$ cat config.mk
export PLATFORM = ihp-sg13g2
export DESIGN_NAME = pc_sequencer
export DESIGN_NICKNAME = d
export VERILOG_FILES = /design/src/rtl/pc_sequencer.sv
export SDC_FILE = /design/constraint.sdc
export NUM_CORES = 1
export LEC_CHECK = 0
export BUFFER_PORTS_ARGS = -buffer_cell sg13g2_buf_2
export CAP_MARGIN = 5
export CORE_AREA = 20 20 108 111
export DETAILED_ROUTE_END_ITERATION = 8
export DIE_AREA = 0 0 128 131
export GPL_TIMING_DRIVEN = 0
export PLACE_DENSITY_LB_ADDON = 0.15
export SLEW_MARGIN = 0
export SYNTH_ARGS = -nofsm -noshare
export SYNTH_HDL_FRONTEND = slang
export SYNTH_SLANG_ARGS = --single-unit
$ cat constraint.sdc
create_clock -name clk -period 1.69 [get_ports clk]
set_input_delay 0.0845 -clock clk [delete_from_list [all_inputs] [get_ports clk]]
set_output_delay 0.0845 -clock clk [all_outputs]
set_load 0.005 [all_outputs]
$ cat src/rtl/pc_sequencer.sv
// pc_sequencer: program-counter sequencer for the 16-bit custom processor.
// Steps the instruction-fetch handshake, decides where the external PC goes
// (hold / increment / load), and keeps a hardware return-address stack.
// Optional build macro: SEQ_RETIRE_CNT_EN adds a live 16-bit retired
// instruction counter on retire_cnt; without it retire_cnt is tied to 0.
//
// Handshake: imem_req is raised in FETCH and stays high until imem_ack is
// seen in a FETCH cycle (the acking cycle counts); imem_ack outside FETCH is
// ignored. instr_valid marks the single EXEC cycle in which the decode inputs
// are sampled.
module pc_sequencer #(
    parameter int unsigned       ADDR_W       = 8,
    parameter int unsigned       STACK_DEPTH  = 4,
    parameter logic [ADDR_W-1:0] RESET_VECTOR = '0
) (
    input  logic              clk,
    input  logic              rstn,
    input  logic [ADDR_W-1:0] pc_addr,
    output logic              pc_select,
    output logic [ADDR_W-1:0] jump_address,
    output logic              imem_req,
    input  logic              imem_ack,
    output logic              instr_valid,
    input  logic              dec_jump,
    input  logic              dec_branch,
    input  logic              branch_taken,
    input  logic              dec_call,
    input  logic              dec_ret,
    input  logic              dec_halt,
    input  logic [ADDR_W-1:0] target_addr,
    input  logic              resume,
    output logic              halted,
    output logic              stack_overflow,
    output logic              stack_underflow,
    output logic [15:0]       retire_cnt
);

    localparam int unsigned      CNT_W    = $clog2(STACK_DEPTH + 1);
    localparam logic [CNT_W-1:0] FULL_CNT = CNT_W'(STACK_DEPTH);

    typedef enum logic [1:0] {
        S_IDLE  = 2'd0,
        S_FETCH = 2'd1,
        S_EXEC  = 2'd2,
        S_HALT  = 2'd3
    } state_t;

    state_t            r_state;
    state_t            w_next;

    // Entry 0 is always the top of stack; push/pop shift the whole array so
    // no variable index into the stack is ever needed.
    logic [ADDR_W-1:0] r_stack [STACK_DEPTH];
    logic [CNT_W-1:0]  r_count;
    logic              r_ovf;
    logic              r_unf;

    logic              w_push;
    logic              w_pop;
    logic              w_set_ovf;
    logic              w_set_unf;
    logic              w_empty;
    logic              w_full;
    logic [ADDR_W-1:0] w_ret_addr;

    // Return address wraps naturally at 2^ADDR_W.
    assign w_ret_addr      = pc_addr + ADDR_W'(1);
    assign w_empty         = (r_count == '0);
    assign w_full          = (r_count == FULL_CNT);
    assign stack_overflow  = r_ovf;
    assign stack_underflow = r_unf;

    // State register.
    always_ff @(posedge clk or negedge rstn) begin
        if (!rstn) begin
            r_state <= S_IDLE;
        end else begin
            r_state <= w_next;
        end
    end

    // Next state, PC control, handshake outputs and stack requests.
    always_comb begin
        w_next       = r_state;
        pc_select    = 1'b1;
        jump_address = pc_addr;
        imem_req     = 1'b0;
        instr_valid  = 1'b0;
        halted       = 1'b0;
        w_push       = 1'b0;
        w_pop        = 1'b0;
        w_set_ovf    = 1'b0;
        w_set_unf    = 1'b0;
        case (r_state)
            S_IDLE: begin
                w_next = S_FETCH;
            end
            S_FETCH: begin
                imem_req = 1'b1;
                if (imem_ack) begin
                    w_next = S_EXEC;
                end
            end
            S_EXEC: begin
                instr_valid = 1'b1;
                w_next      = S_FETCH;
                if (dec_halt) begin
                    w_next = S_HALT;
                end else if (dec_ret) begin
                    if (!w_empty) begin
                        jump_address = r_stack[0];
                        w_pop        = 1'b1;
                    end else begin
                        jump_address = RESET_VECTOR;
                        w_set_unf    = 1'b1;
                    end
                end else if (dec_call) begin
                    jump_address = target_addr;
                    if (w_full) begin
                        w_set_ovf = 1'b1;
                    end else begin
                        w_push = 1'b1;
                    end
                end else if (dec_jump || (dec_branch && branch_taken)) begin
                    jump_address = target_addr;
                end else begin
                    pc_select = 1'b0;
                end
            end
            S_HALT: begin
                halted = 1'b1;
                if (resume) begin
                    pc_select = 1'b0;
                    w_next    = S_FETCH;
                end
            end
            default: begin
                w_next = S_IDLE;
            end
        endcase
    end

    // Return-address stack: shift down on push, shift up on pop.
    always_ff @(posedge clk or negedge rstn) begin
        if (!rstn) begin
            for (int i = 0; i < STACK_DEPTH; i++) begin
                r_stack[i] <= '0;
            end
            r_count <= '0;
        end else if (w_push) begin
            r_stack[0] <= w_ret_addr;
            for (int i = 1; i < STACK_DEPTH; i++) begin
                r_stack[i] <= r_stack[i-1];
            end
            r_count <= r_count + CNT_W'(1);
        end else if (w_pop) begin
            for (int i = 0; i < STACK_DEPTH - 1; i++) begin
                r_stack[i] <= r_stack[i+1];
            end
            r_stack[STACK_DEPTH-1] <= '0;
            r_count <= r_count - CNT_W'(1);
        end
    end

    // Sticky error flags, cleared only by reset.
    always_ff @(posedge clk or negedge rstn) begin
        if (!rstn) begin
            r_ovf <= 1'b0;
            r_unf <= 1'b0;
        end else begin
            r_ovf <= r_ovf | w_set_ovf;
            r_unf <= r_unf | w_set_unf;
        end
    end

`ifdef SEQ_RETIRE_CNT_EN
    logic [15:0] r_retire_cnt;

    // Count every instruction that leaves EXEC, halts included.
    always_ff @(posedge clk or negedge rstn) begin
        if (!rstn) begin
            r_retire_cnt <= '0;
        end else if (r_state == S_EXEC) begin
            r_retire_cnt <= r_retire_cnt + 16'd1;
        end
    end

    assign retire_cnt = r_retire_cnt;
`else
    assign retire_cnt = '0;
`endif

endmodule

# == Word-level counts from Yosys, hierarchy flattened ==
# Index checks and enable logic that the tools add are counted.
# op_classes
n_eq_ne,6
n_addsub,3
muxes,41
bitwise,2
reduce_logical,6
# op_table
operator,count
2-to-1 mux 32 bit,2
2-to-1 mux 8 bit,6
2-to-1 mux 1 bit,26
adder 8 x 1 -> 8 bit (second input constant),1
one-hot mux 2 bit (4 select lines),1
2-to-1 mux 2 bit,3
2-to-1 mux 3 bit,2
== test 2 bit (second input constant),2
inequality test 2 bit (second input constant),2
adder 3 x 1 -> 3 bit (second input constant),1
== test 3 bit (second input constant),1
zero test 3 bit,1
subtractor 3 x 1 -> 3 bit (second input constant),1
== test 2 x 1 -> 1 bit (second input constant),1
zero test 2 bit,1
bitwise OR 1 bit,2
one-hot mux 1 bit (2 select lines),1
AND reduction 2 bit,1
nonzero test 2 bit,1
logical AND 1 bit,1
logical OR 1 bit,1
# word_totals
in_bits,26
output_inout_bits,30
register_bits,39
elab_cells,66

# == Longest topological paths before layout ==
# Gate-level depths: netlist of run 1.
# depth
word_depth,7
mapped_depth,7
depth_no_buf,5

# == Worst setup path after synthesis of run 1 ==
# Ideal clock, no wire load.
# synth_timing
path_type,reg2reg
from,reg r_state[0]
to,reg r_stack[21] in the netlist's numbering
arrival_time_ps,988
setup_ps,122
path_slack_ps,580
t_required_ps,1568
stages_incl_launch_ff,7
path_cell_list,dfrbpq_1 -> nand2b_1 -> buf_2 -> nor3_2 -> buf_2 -> mux2_1 -> mux2_1
# synth_via
elab_chain_len,3
word_cells_on_any_way,5
cone_classes,eq/ne (1); mux (3); reduce/logical (1)
# synth_lines
element,line_no,rtl
start: declaration,48,state_t r_state;
start signal: assignment,78,r_state <= w_next;
== test 2 bit (*),94,case (r_state)
2-to-1 mux 1 bit,94,
2-to-1 mux 32 bit or nonzero test 2 bit (tied branches),-,
end signal: indexed assignment,153,r_stack[i] <= r_stack[i-1];
end signal: indexed assignment,158,r_stack[i] <= r_stack[i+1];
end: declaration,53,logic [ADDR_W-1:0] r_stack [STACK_DEPTH];
# Mark *: on every way between the ends. The rest lies on a longest branch, timed or not.
# A chain may end at the register's enable or synchronous reset.

# == Final worst setup path of run 1 ==
# layout_timing
from,reg r_state[0]
to,reg r_stack[20] in the netlist's numbering
# The elaborated chain is that of the path after synthesis.

==> impl_results.md, run 1 <==
- Status: finished clean
- Critical Path AT: 1.67 ns
- Simple-Gate Fraction of Synth Area: 0.247
- Final slew viol count: 0
- Die H: 131 µm
- Remaining design rule violation count: 0
- Most used DFF post-synth: dfrbpq_1
- Largest net degree at the start of global routing: 9
- Yosys reg bits: 39
- Layout cell share with drive strength beyond 1: 0.169
- First-pass GRT wire length: between 15000 and 20000 µm
- Post-synth cell types: 28
- Initial antenna violation count: 0
- Slew HR: 0.834
- XOR/XNOR Fraction of Synth Area: 0.0262
- Root Buffer: buf_4
- Via Count: 2165
- # rows: 23
- Fin crit period: between 1.5 and 2 ns
- Area leader, netlist: dfrbpq_1
- Slowest cell on crit path: nor2_1
- CP startpoint kind: register
- TritonCTS Buffers: 9
- Hold Vio Cnt, Final: 0
- Nets: 388
- Top cells by area, synth: dfrbpq_1 43%, mux2_1 12%, a221oi_1 4.9%, buf_1 4.4%, or3_1 4.3%
- Compound-cell area share of the yosys netlist: 0.0865
- Die area: 16800 µm²
- Period utilisation layout: 0.921
- Share of the synthesized area in the top cell type: 0.432
- Hold Path Class: in2reg
- Antenna cells: 0
- CP endpoint kind: register
- Routed WL per cell: between 20 and 30 µm
- Post-synthesis cell count: 275
- Dpl cells: between 300 and 400
- Max VDD drop: about 4200 µV
- Total GRT Usage: 0.0834
- Vias per cell: approximately 6.0
- Main combinational cell family by area after synthesis: simple AND/OR/NAND/NOR gates
- # setup viols final: 0
- Seq/Total Area, Yosys: 0.432
- Grt ovf: 0
- Die width: between 100 and 150 µm
- Worst path required time: roughly 1.8 ns
- CP Buf/Inv Count: 4
- Max-cap violations: 0
- Multiplexer share of the synthesized area: 0.119
- Clock latency on the worst-skew pair: about 0.23 ns
- Well-Tap Cells: 0
- Pleak: roughly 180 nW
- Post-DP HPWL: 7800 µm
- Clk pin slew, worst setup/hold paths: 0.05 ns
- Core Region: 7640 µm²
- CP max stage delay: 0.27 ns
- Ys Warns: 1
- P&R area growth vs syn: 17.5%
- Metal2 WL: 4640 µm
- GP Congestion: 0.542
- Crit path top cell by count: buf_2
- CP top delay family: buffers and inverters
- Initial Util: 0.579
- Number of global-route vias before repair: about 2300
- Detail Route Antenna Nets: 0
- Worst-path cell chain: nand2b_1, buf_2, buf_2, nor2_1, buf_2, buf_1, a221oi_1, or3_1
- Setup CP Type: reg2reg
- Post-route setup slack: approximately 0.13 ns
- Metal3 wire length: ~4800 µm
- CTS max path bufs: 2
- Worst-Margin Slew: 0.415 ns
- Worst-path fanout max: 8
- Post-route insts no fill: roughly 360
- Metal4 wire length: 428 µm
- TritonCTS Sinks: 39
- PortBufs: 38
- Post-synth top cells: 39 x dfrbpq_1, 29 x mux2_1, 27 x buf_1
- Power density cells: 581 nW/µm²
- Max-fanout violation count: 0
- Initial detailed-routing violation count: 139
- RSZ-0062 raised after global routing: false
- CTS tree: done
- Util after Layout: 0.681
- H-Tree Depth: 3
- Io pins: 56
- Routed WL: 9870 µm
- Synthesized area per cell: ~16 µm²
- F_max: 642 MHz
- Most common cell in the netlist: dfrbpq_1
- Max Clock Skew: 0.00851 ns
- First-pass iteration count of the detailed router: 4
- Pre-CTS setup slack: -0.101 ns
- Post-Syn Area: 4430 µm²
-- report_power, final --
group | switching [W] | total, W | internal, W
registers | 0.000172 | 0.00193 | 0.00176
logic | 0.000298 | 0.000687 | 0.000389
clock network | 0.000208 | 0.000405 | 0.000197
total | 0.000679 | 0.00302 | 0.00234
-- registers in the layout, indices dropped and copies added (netlist names) --
register	cells
stack_overflow	1
r_stack	32
r_state	2
r_count	3
stack_underflow	1
-- metal layers --
layer	global-route usage	share of wire	up-vias
Metal1	-	-	1124
Metal2	0.193	0.47	962
Metal3	0.143	0.49	77
Metal4	0.00191	0.043	2
Metal5	0	0.0012	-
-- final timing paths --
path                       slack (ns)        endpoint  depth (start not counted)           start
hold / removal                   0.10      r_state[1]                          4          resume
hold reg to reg                  0.29  stack_overflow                          1  stack_overflow
min in group asynchronous        0.23      r_stack[3]                          2            rstn
setup reg to reg                 0.13     r_stack[20]                          8      r_state[0]
setup / recovery                 0.13     r_stack[20]                          8      r_state[0]
max in group asynchronous        1.09     r_stack[22]                          3            rstn
-- area by class of cell --
cell class | instances | area (µm²)
inverter | 19 | 103
fill | 372 | 2440
sequential | 39 | 1910
clock buffer | 9 | 131
tie | 16 | 116
buffer | 34 | 285
multi-input combinational | 182 | 2120
timing repair buffer | 61 | 530
clock inverter | 1 | 5.44
-- layout by cell type (no fill, tap or decap) --
master | synthesis | final
nand2_1 | 18 | 18
mux2_1 | 29 | 29
buf_1 | 27 | 44
nor2b_1 | 9 | 9
buf_8 | 1 | 1
inv_1 | 19 | 20
nand4_1 | 1 | 1
dfrbpq_1 | 39 | 39
a21oi_1 | 3 | 3
and4_1 | 1 | 1
a22oi_1 | 2 | 2
dlygate4sd3_1 | 0 | 1
and2_1 | 17 | 17
tielo | 1 | 16
nand3_1 | 18 | 18
a221oi_1 | 15 | 15
a21o_1 | 2 | 2
buf_2 | 4 | 47
nor3_1 | 11 | 11
xor2_1 | 2 | 2
or3_1 | 15 | 15
o21ai_1 | 10 | 10
buf_4 | 2 | 11
nor3_2 | 2 | 2
and3_1 | 9 | 9
nor4_1 | 1 | 1
nand2b_1 | 6 | 6
xnor2_1 | 6 | 6
nor2_1 | 5 | 5
-- tightest hold or removal path: stages --
cell and delay, ns:
buf_2 0.06, a21oi_1 0.07, nand2_1 0.04, nand2_1 0.05
-- cell families (layout without fill, tap and decap cells) --
family / after synthesis / count (layout)
AOI/OAI and AO/OA: 32 / 32
xor gates and xnor gates: 8 / 8
buffers and inverters: 53 / 124
DFF: 39 / 39
muxes: 29 / 29
other: 1 / 16
and+or+nand+nor: 113 / 113
-- through the flow --
step / setup TNS [ns] / cell area (µm²) / total power, W / hold slack, ns
after CTS: 0 / 5190 / 0.00303 / 0.0874
after global placement: 0 / 4880 / 0.00257 / 0.233
final: 0 / 5200 / 0.00302 / 0.100
after floorplan: 0 / 4530 / 0.00237 / 0.165
after detailed placement: -0.750 / 5030 / 0.00261 / 0.238
after global routing: 0 / 5200 / 0.00316 / 0.108
-- timing repair --
action / CTS / global route
setup buffers: 0 / 1
hold buffers: 1 / 0
endpoints found under the setup margin: 8 / 17
resized for setup: 2 / 3
hold endpoints to repair: 1 / 0
pin swaps: 1 / 1
(Power assumes the default switching activity.)
==> run 2: changes to the inputs <==
- ABC_AREA: unset -> 1
- CORE_AREA: 20 20 108 111 -> 20 20 103 106
- DIE_AREA: 0 0 128 131 -> 0 0 123 126
- TNS_END_PERCENT: unset -> 30
==> run 2 against run 1 <==
Against the previous run:
- core utilization decreased by 1.5 points
- register-to-register slack got worse by 0.03 ns
- die area decreased by 7.6%
- sequential share of layout area increased by 5.0 points
- critical path depth increased by 2
- area after synthesis decreased by 13%
- clock power about the same
- fmax decreased by 1.9%
- clock skew decreased by 0.00058 ns
- highest routed layer is now Metal4
==> impl_results.md, run 2 <==
- Status: finished clean
- Clk pin slew, worst setup/hold paths: 0.04 ns (about the same)
- Vias per cell: 5.80 (-3.4%)
- Max-fanout violation count: 0 (unchanged)
- P&R area growth vs syn: 19.0%
- Grt ovf: 0 (unchanged)
- Main combinational cell family by area after synthesis: simple AND/OR/NAND/NOR gates
- Total GRT Usage: 0.0784 (-0.00504)
- Share of the synthesized area in the top cell type: 0.497 (+0.0657)
- Most common cell in the netlist: nand2_1
- Power density cells: 647 nW/µm² (+11%)
- Max Clock Skew: 0.00793 ns (-0.000575 ns)
- Antenna cells: 0 (unchanged)
- Max-cap violations: 0 (unchanged)
- Area leader, netlist: dfrbpq_1
- Compound-cell area share of the yosys netlist: 0.168 (+0.0815)
- Hold Path Class: in2reg
- Storage cell area: 1910 µm² (unchanged)
- Die area: 15500 µm² (-7.6%)
- Die width: 123 µm (-3.9%)
- Clock latency on the worst-skew pair: 0.22 ns (about the same)
- Util after Layout: 0.666 (-0.0150)
- Well-Tap Cells: 0 (unchanged)
- Simple-Gate Fraction of Synth Area: 0.196 (-0.0516)
- CTS tree: done
- Commonest non-fill, non-tap cell in the layout: nand2_1
- Max VDD drop: 9210 µV (+120%)
- Die H: 126 µm (-3.8%)
- Post-synthesis cell count: 268 (-2.5%)
- Fin crit period: 1.59 ns (+0.0299 ns)
- H-Tree Depth: 3 (unchanged)
- Final slew viol count: 0 (unchanged)
- Max FFs per register: 32 (unchanged)
- Io pins: 56 (unchanged)
- Remaining design rule violation count: 0 (unchanged)
- Post-synth cell types: 25 (-11%)
- Layout cell share with drive strength beyond 1: 0.201 (+0.0322)
- Multi-input gate area: 1470 µm² (-31%)
- First-pass iteration count of the detailed router: 4 (unchanged)
- CTS max path bufs: 2 (unchanged)
- Routed WL per cell: 24.6 µm (-9.9%)
- Root Buffer: buf_4
- # rows: 22 (-4.3%)
- Critical Path AT: 1.67 ns (about the same)
- FILL cells: 358 (-3.8%)
- Post-synth top cells: 54 x nand2_1, 44 x o21ai_1, 39 x dfrbpq_1
- XOR/XNOR Fraction of Synth Area: 0.0189 (-0.00734)
- Largest net degree at the start of global routing: 9 (unchanged)
- Setup CP Type: reg2reg
- Routed WL: 8570 µm (-13%)
- Core Region: 6870 µm² (-10%)
- Period utilisation layout: 0.939 (+0.0177)
- Initial Util: 0.559 (-0.0200)
- Number of global-route vias before repair: 2040 (-12%)
- Most flop-heavy register: r_stack
- Worst path required time: 1.78 ns (-0.02 ns)
- Via Count: 2017 (-6.8%)
- Placed cell area: 4420 µm² (-12%)
- GP Congestion: 0.579 (+6.8%)
- Post-Syn Area: 3840 µm² (-13%)
- # setup viols final: 0 (unchanged)
- Hold Vio Cnt, Final: 0 (unchanged)
- Pleak: 168 nW (-7.3%)
- Multiplexer share of the synthesized area: 0 (-0.119)
- Slew HR: 0.827 (-0.00779)
- CP startpoint kind: register
- RSZ-0062 raised after global routing: true
- First-pass GRT wire length: 13300 µm (-12%)
- Worst-path fanout max: 8 (unchanged)
- F_max: 630 MHz (-1.9%)
- Worst-Margin Slew: 0.435 ns (+0.0195 ns)
- Synthesized area per cell: 14.3 µm² (-11%)
- Commonest non-fill, non-tap cells in the layout: 54 x nand2_1, 45 x buf_2, 44 x o21ai_1
- Initial antenna violation count: 0 (unchanged)
- TritonCTS Buffers: 9 (unchanged)
- Setup bufs post-CTS: 0 (unchanged)
- Largest registers: r_stack (32), r_count (3), r_state (2)
- PortBufs: 39 (+2.6%)
- Post-route cell area: 4570 µm² (-12%)
- Post-DP HPWL: 6600 µm (-15%)
- Most used DFF post-synth: dfrbpq_1
- Yosys reg bits: 39 (unchanged)
- TritonCTS Sinks: 39 (unchanged)
- CP endpoint kind: register
- Ys Warns: 1 (unchanged)
- Seq/Total Area, Yosys: 0.497 (+0.0657)
- Initial detailed-routing violation count: 103 (-26%)
- Top cells by area, synth: dfrbpq_1 50%, o21ai_1 10%, nand2_1 10%, inv_1 4.8%, a22oi_1 4.8%
- Nets: 375 (-3.4%)
- Detail Route Antenna Nets: 0 (unchanged)
## run 2: changes by cell type after synthesis, sizes merged, moves of 17 or more
cell and change:
mux2 -29, o21ai +34, and2 -17, inv +19
nand2 +37
## run 2: stage by stage
stage / setup slack, ns / total power (W) / instances / setup TNS [ns] / hold slack (ns)
6_report: 0.103 / 0.00296 / 348 / 0 / 0.0210
5_1_grt: -0.0237 / 0.00311 / 348 / -0.0237 / 0.0138
4_1_cts: 0.0272 / 0.00296 / 348 / 0 / 0.0150
3_5_place_dp: 0.0367 / 0.00256 / 338 / 0 / 0.251
3_3_place_gp: 0.402 / 0.00252 / 322 / 0 / 0.250
2_1_floorplan: 0.668 / 0.00232 / 283 / 0 / 0.170
## run 2: report_power, final
group	total, W	switching [W]	internal [W]
sequential	0.00198	0.000166	0.00181
clock	0.000406	0.000209	0.000197
combinational	0.000579	0.000315	0.000264
## run 2: cell type report
cell class	count	area share
Multi-Input combinational cell	164	0.321
Clock buffer	9	0.0286
Inverter	38	0.0476
Tie cell	16	0.0254
Timing Repair Buffer	55	0.106
Sequential cell	39	0.418
Buffer	26	0.0516
Clock inverter	1	0.00119
## run 2: path summary, 6_finish.rpt
check                                 from     endpoint  slack (ns)  cells after the start
worst max register to register  r_state[1]  r_stack[19]        0.10                     10
min in group asynchronous             rstn  r_stack[24]        0.25                      2
worst min-delay path              imem_ack   r_state[0]        0.02                      2
worst min register to register  r_count[2]   r_count[2]        0.28                      1
max in group asynchronous             rstn  r_stack[22]        1.09                      3
worst max-delay path            r_state[1]  r_stack[19]        0.10                     10
## run 2: cell families (layout without fill, tap and decap cells)
| logic type | count (synthesis) | in the layout |
|---|---|---|
| other cells | 1 | 16 |
| xor+xnor | 5 | 5 |
| simple gates | 92 | 92 |
| compound gates | 67 | 67 |
| buf+inv | 64 | 129 |
| flops | 39 | 39 |
## run 2: critical path, cell delays in order (launching register included)
cell and delay, ns:
dfrbpq_1 0.21, inv_2 0.04, nor3_2 0.13, nand3_1 0.18
nor2_2 0.16, buf_4 0.14, buf_2 0.14, buf_8 0.11
buf_1 0.18, a22oi_1 0.09, o21ai_1 0.07
## run 2: routing by layer
layer,vias up,GRT usage,routed length [µm]
Metal5,-,0,0
Metal4,0,0,232
Metal3,48,0.129,4080
Metal2,929,0.193,4260
Metal1,1040,-,-
## run 2: timing repair
action,4_1_cts,5_1_grt
gates resized for setup,2,3
hold endpoints to repair,0,0
hold buffers,0,0
endpoints found under the setup margin,6,13
==> run 3: changes to the inputs <==
- CORE_AREA: 20 20 103 106 -> 20 20 106 109
- DIE_AREA: 0 0 123 126 -> 0 0 126 129
- clock period: 1.69 -> 1.7 ns (I/O delays scaled with it)
==> run 3 against run 2 <==
Against the previous run:
- die area rose by 4.9%
- critical path depth grew 2
- global-route usage shrank 0.27 points
- sequential power about the same
- register-to-register slack improved by 0.11 ns
- final cell count rose by 0.29%
- power shrank 0.59%
- core utilization is 1.9 points lower
==> impl_results.md, run 3 (synthesis results as in run 2) <==
- H-Tree Depth: 3 (unchanged)
- Status: finished clean
- # setup viols final: 0 (unchanged)
- Commonest non-fill, non-tap cell in the layout: nand2_1
- F_max: 662 MHz
- CTS max path bufs: 2 (unchanged)
- Worst-path fanout max: 8 (unchanged)
- Placed cell area: 4420 µm² (unchanged)
- CP startpoint kind: register
- Setup CP Type: reg2out
- Clk pin slew, worst setup/hold paths: 0.04 ns (about the same)
- Grt ovf: 0 (unchanged)
- Initial detailed-routing violation count: 132 (+28%)
- TritonCTS Buffers: 9 (unchanged)
- Die H: 129 µm (+2.4%)
- Final slew viol count: 0 (unchanged)
- Pre-CTS setup slack: 0.0727 ns (+0.0360 ns)
- # rows: 22 (unchanged)
- Largest registers: r_stack (32), r_count (3), r_state (2)
- P&R area growth vs syn: 19.6%
- Die width: 126 µm (+2.4%)
- Max FFs per register: 32 (unchanged)
- Reg2Reg Launch Point: r_state[1]
- First-pass GRT wire length: 13300 µm (-0.43%)
- Fin crit period: approximately 1.5 ns
- Remaining design rule violation count: 0 (unchanged)
- FILL cells: 365 (+2.0%)
- Hold Path Class: in2reg
- Crit path launch: r_state[1]
- Initial Util: 0.541 (-0.0189)
- Worst path required time: 1.62 ns (-0.16 ns)
- GP Congestion: 0.521 (-10%)
- RSZ-0062 raised after global routing: false
- Critical Path AT: 1.43 ns (-0.24 ns)
- Root Buffer: buf_4
- Detail Route Antenna Nets: 0 (unchanged)
- Max VDD drop: 6290 µV (-32%)
- TritonCTS Sinks: 39 (unchanged)
- Antenna cells: 0 (unchanged)
- Period utilisation layout: 0.889
- Worst-Margin Slew: 0.254 ns (-0.181 ns)
- Routed WL per cell: 24.4 µm (-0.74%)
- R2R depth: 10 (unchanged)
- CTS tree: done
- First-pass iteration count of the detailed router: 4 (unchanged)
- Initial antenna violation count: 0 (unchanged)
- Pleak: 182 nW (+8.4%)
- Max-cap violations: 0 (unchanged)
- Post-DP HPWL: 6710 µm (+1.6%)
- Number of global-route vias before repair: 2076 (+1.8%)
- WHS: 0.0139 ns (-0.00705 ns)
- Hold Vio Cnt, Final: 0 (unchanged)
- Commonest non-fill, non-tap cells in the layout: 54 x nand2_1, 46 x buf_2, 44 x o21ai_1
- Tot Pwr: 0.00294 W (-0.59%)
- Post-route cell area: 4590 µm² (+0.48%)
- Via Count: 1986 (-1.5%)
- Routed WL: 8530 µm (-0.46%)
- Max Clock Skew: 0.00460 ns (-0.00333 ns)
- Largest net degree at the start of global routing: 9 (unchanged)
- Max-fanout violation count: 0 (unchanged)
- Io pins: 56 (unchanged)
- PortBufs: 39 (unchanged)
- CP endpoint kind: primary output
- Layout cell share with drive strength beyond 1: 0.206 (+0.00515)
- Clock latency on the worst-skew pair: 0.23 ns (about the same)
- Worst reg-to-reg setup slack: 0.21 ns (+0.11 ns)
- Setup TNS: 0 ns (unchanged)
- Hold-fix buffers, CTS: 0 (unchanged)
- Die area: 16300 µm² (+4.9%)
- Slew HR: 0.899 (+0.0722)
- Vias per cell: 5.69 (-1.8%)
- Total GRT Usage: 0.0757 (-0.00268)
- Most flop-heavy register: r_stack
- Post-route setup slack: 0.188 ns (+0.0855 ns)
- Nets: 376 (+0.27%)
- Capture point of the worst path: jump_address[6]
- Reg2Reg Capture Point: r_stack[13]
- Well-Tap Cells: 0 (unchanged)
- Core Region: 7110 µm² (+3.5%)
- Power density cells: 641 nW/µm² (-1.1%)
## run 3: changes by cell type in the layout (fill, tap and decap cells not counted), sizes merged
cell	before	now
buf	90	91
## run 3: layer usage
layer	track usage	wire [µm]	part of all wire	vias up
Metal1	-	-	-	1035
Metal2	0.179	4180	0.49	895
Metal3	0.129	4100	0.48	52
Metal4	0.00180	243	0.028	4
Metal5	0	13	0.0015	-
## run 3: repair_timing
item / 4_1_cts / 5_1_grt
setup buffers: 0 / 1
pin swaps: 0 / 1
resized for setup: 1 / 7
endpoints found under the setup margin: 7 / 17
## run 3: worst min-delay path by stage
| stage | startpoint | end | slack, ns | depth (start not counted) |
|---|---|---|---|---|
| finish | imem_ack | r_state[0] | 0.01 | 2 |
| global route | imem_ack | r_state[0] | 0.02 | 2 |
| CTS | imem_ack | r_state[0] | 0.01 | 2 |
| detailed placement | imem_ack | r_state[0] | 0.25 | 2 |
| global placement | imem_ack | r_state[0] | 0.25 | 2 |
| floorplan | imem_ack | r_state[0] | 0.17 | 1 |
## run 3: layout make-up
type	instances	area [µm²]	share of cell area
repair buffers	56	504	0.110
clock buffers	9	131	0.0284
tie cells	16	116	0.0253
clock inverters	1	5.44	0.00118
multi-input cells	164	1470	0.321
inverters	38	218	0.0474
flip-flops and latches	39	1910	0.416
plain buffers	26	236	0.0513
## run 3: power breakdown
part           switching (W)  internal [W]  total, W
registers           0.000159       0.00180   0.00196
clock network       0.000207      0.000196  0.000403
logic               0.000317      0.000265  0.000582
total               0.000683       0.00226   0.00294
## run 3: critical path, stage by stage, from the launching register on
cell	delay, ns
dfrbpq_1	0.21
inv_2	0.04
nor3_2	0.14
inv_2	0.06
nor2_2	0.07
nand2_2	0.08
buf_4	0.12
inv_4	0.06
buf_2	0.11
buf_8	0.10
a22oi_1	0.06
o21ai_1	0.06
buf_2	0.10
## run 3: stage by stage
step,utilization,std cells
2_1_floorplan,-,283
5_1_grt,0.647,349
6_report,0.647,349
4_1_cts,0.641,348
3_5_place_dp,0.622,338
3_3_place_gp,0.606,322
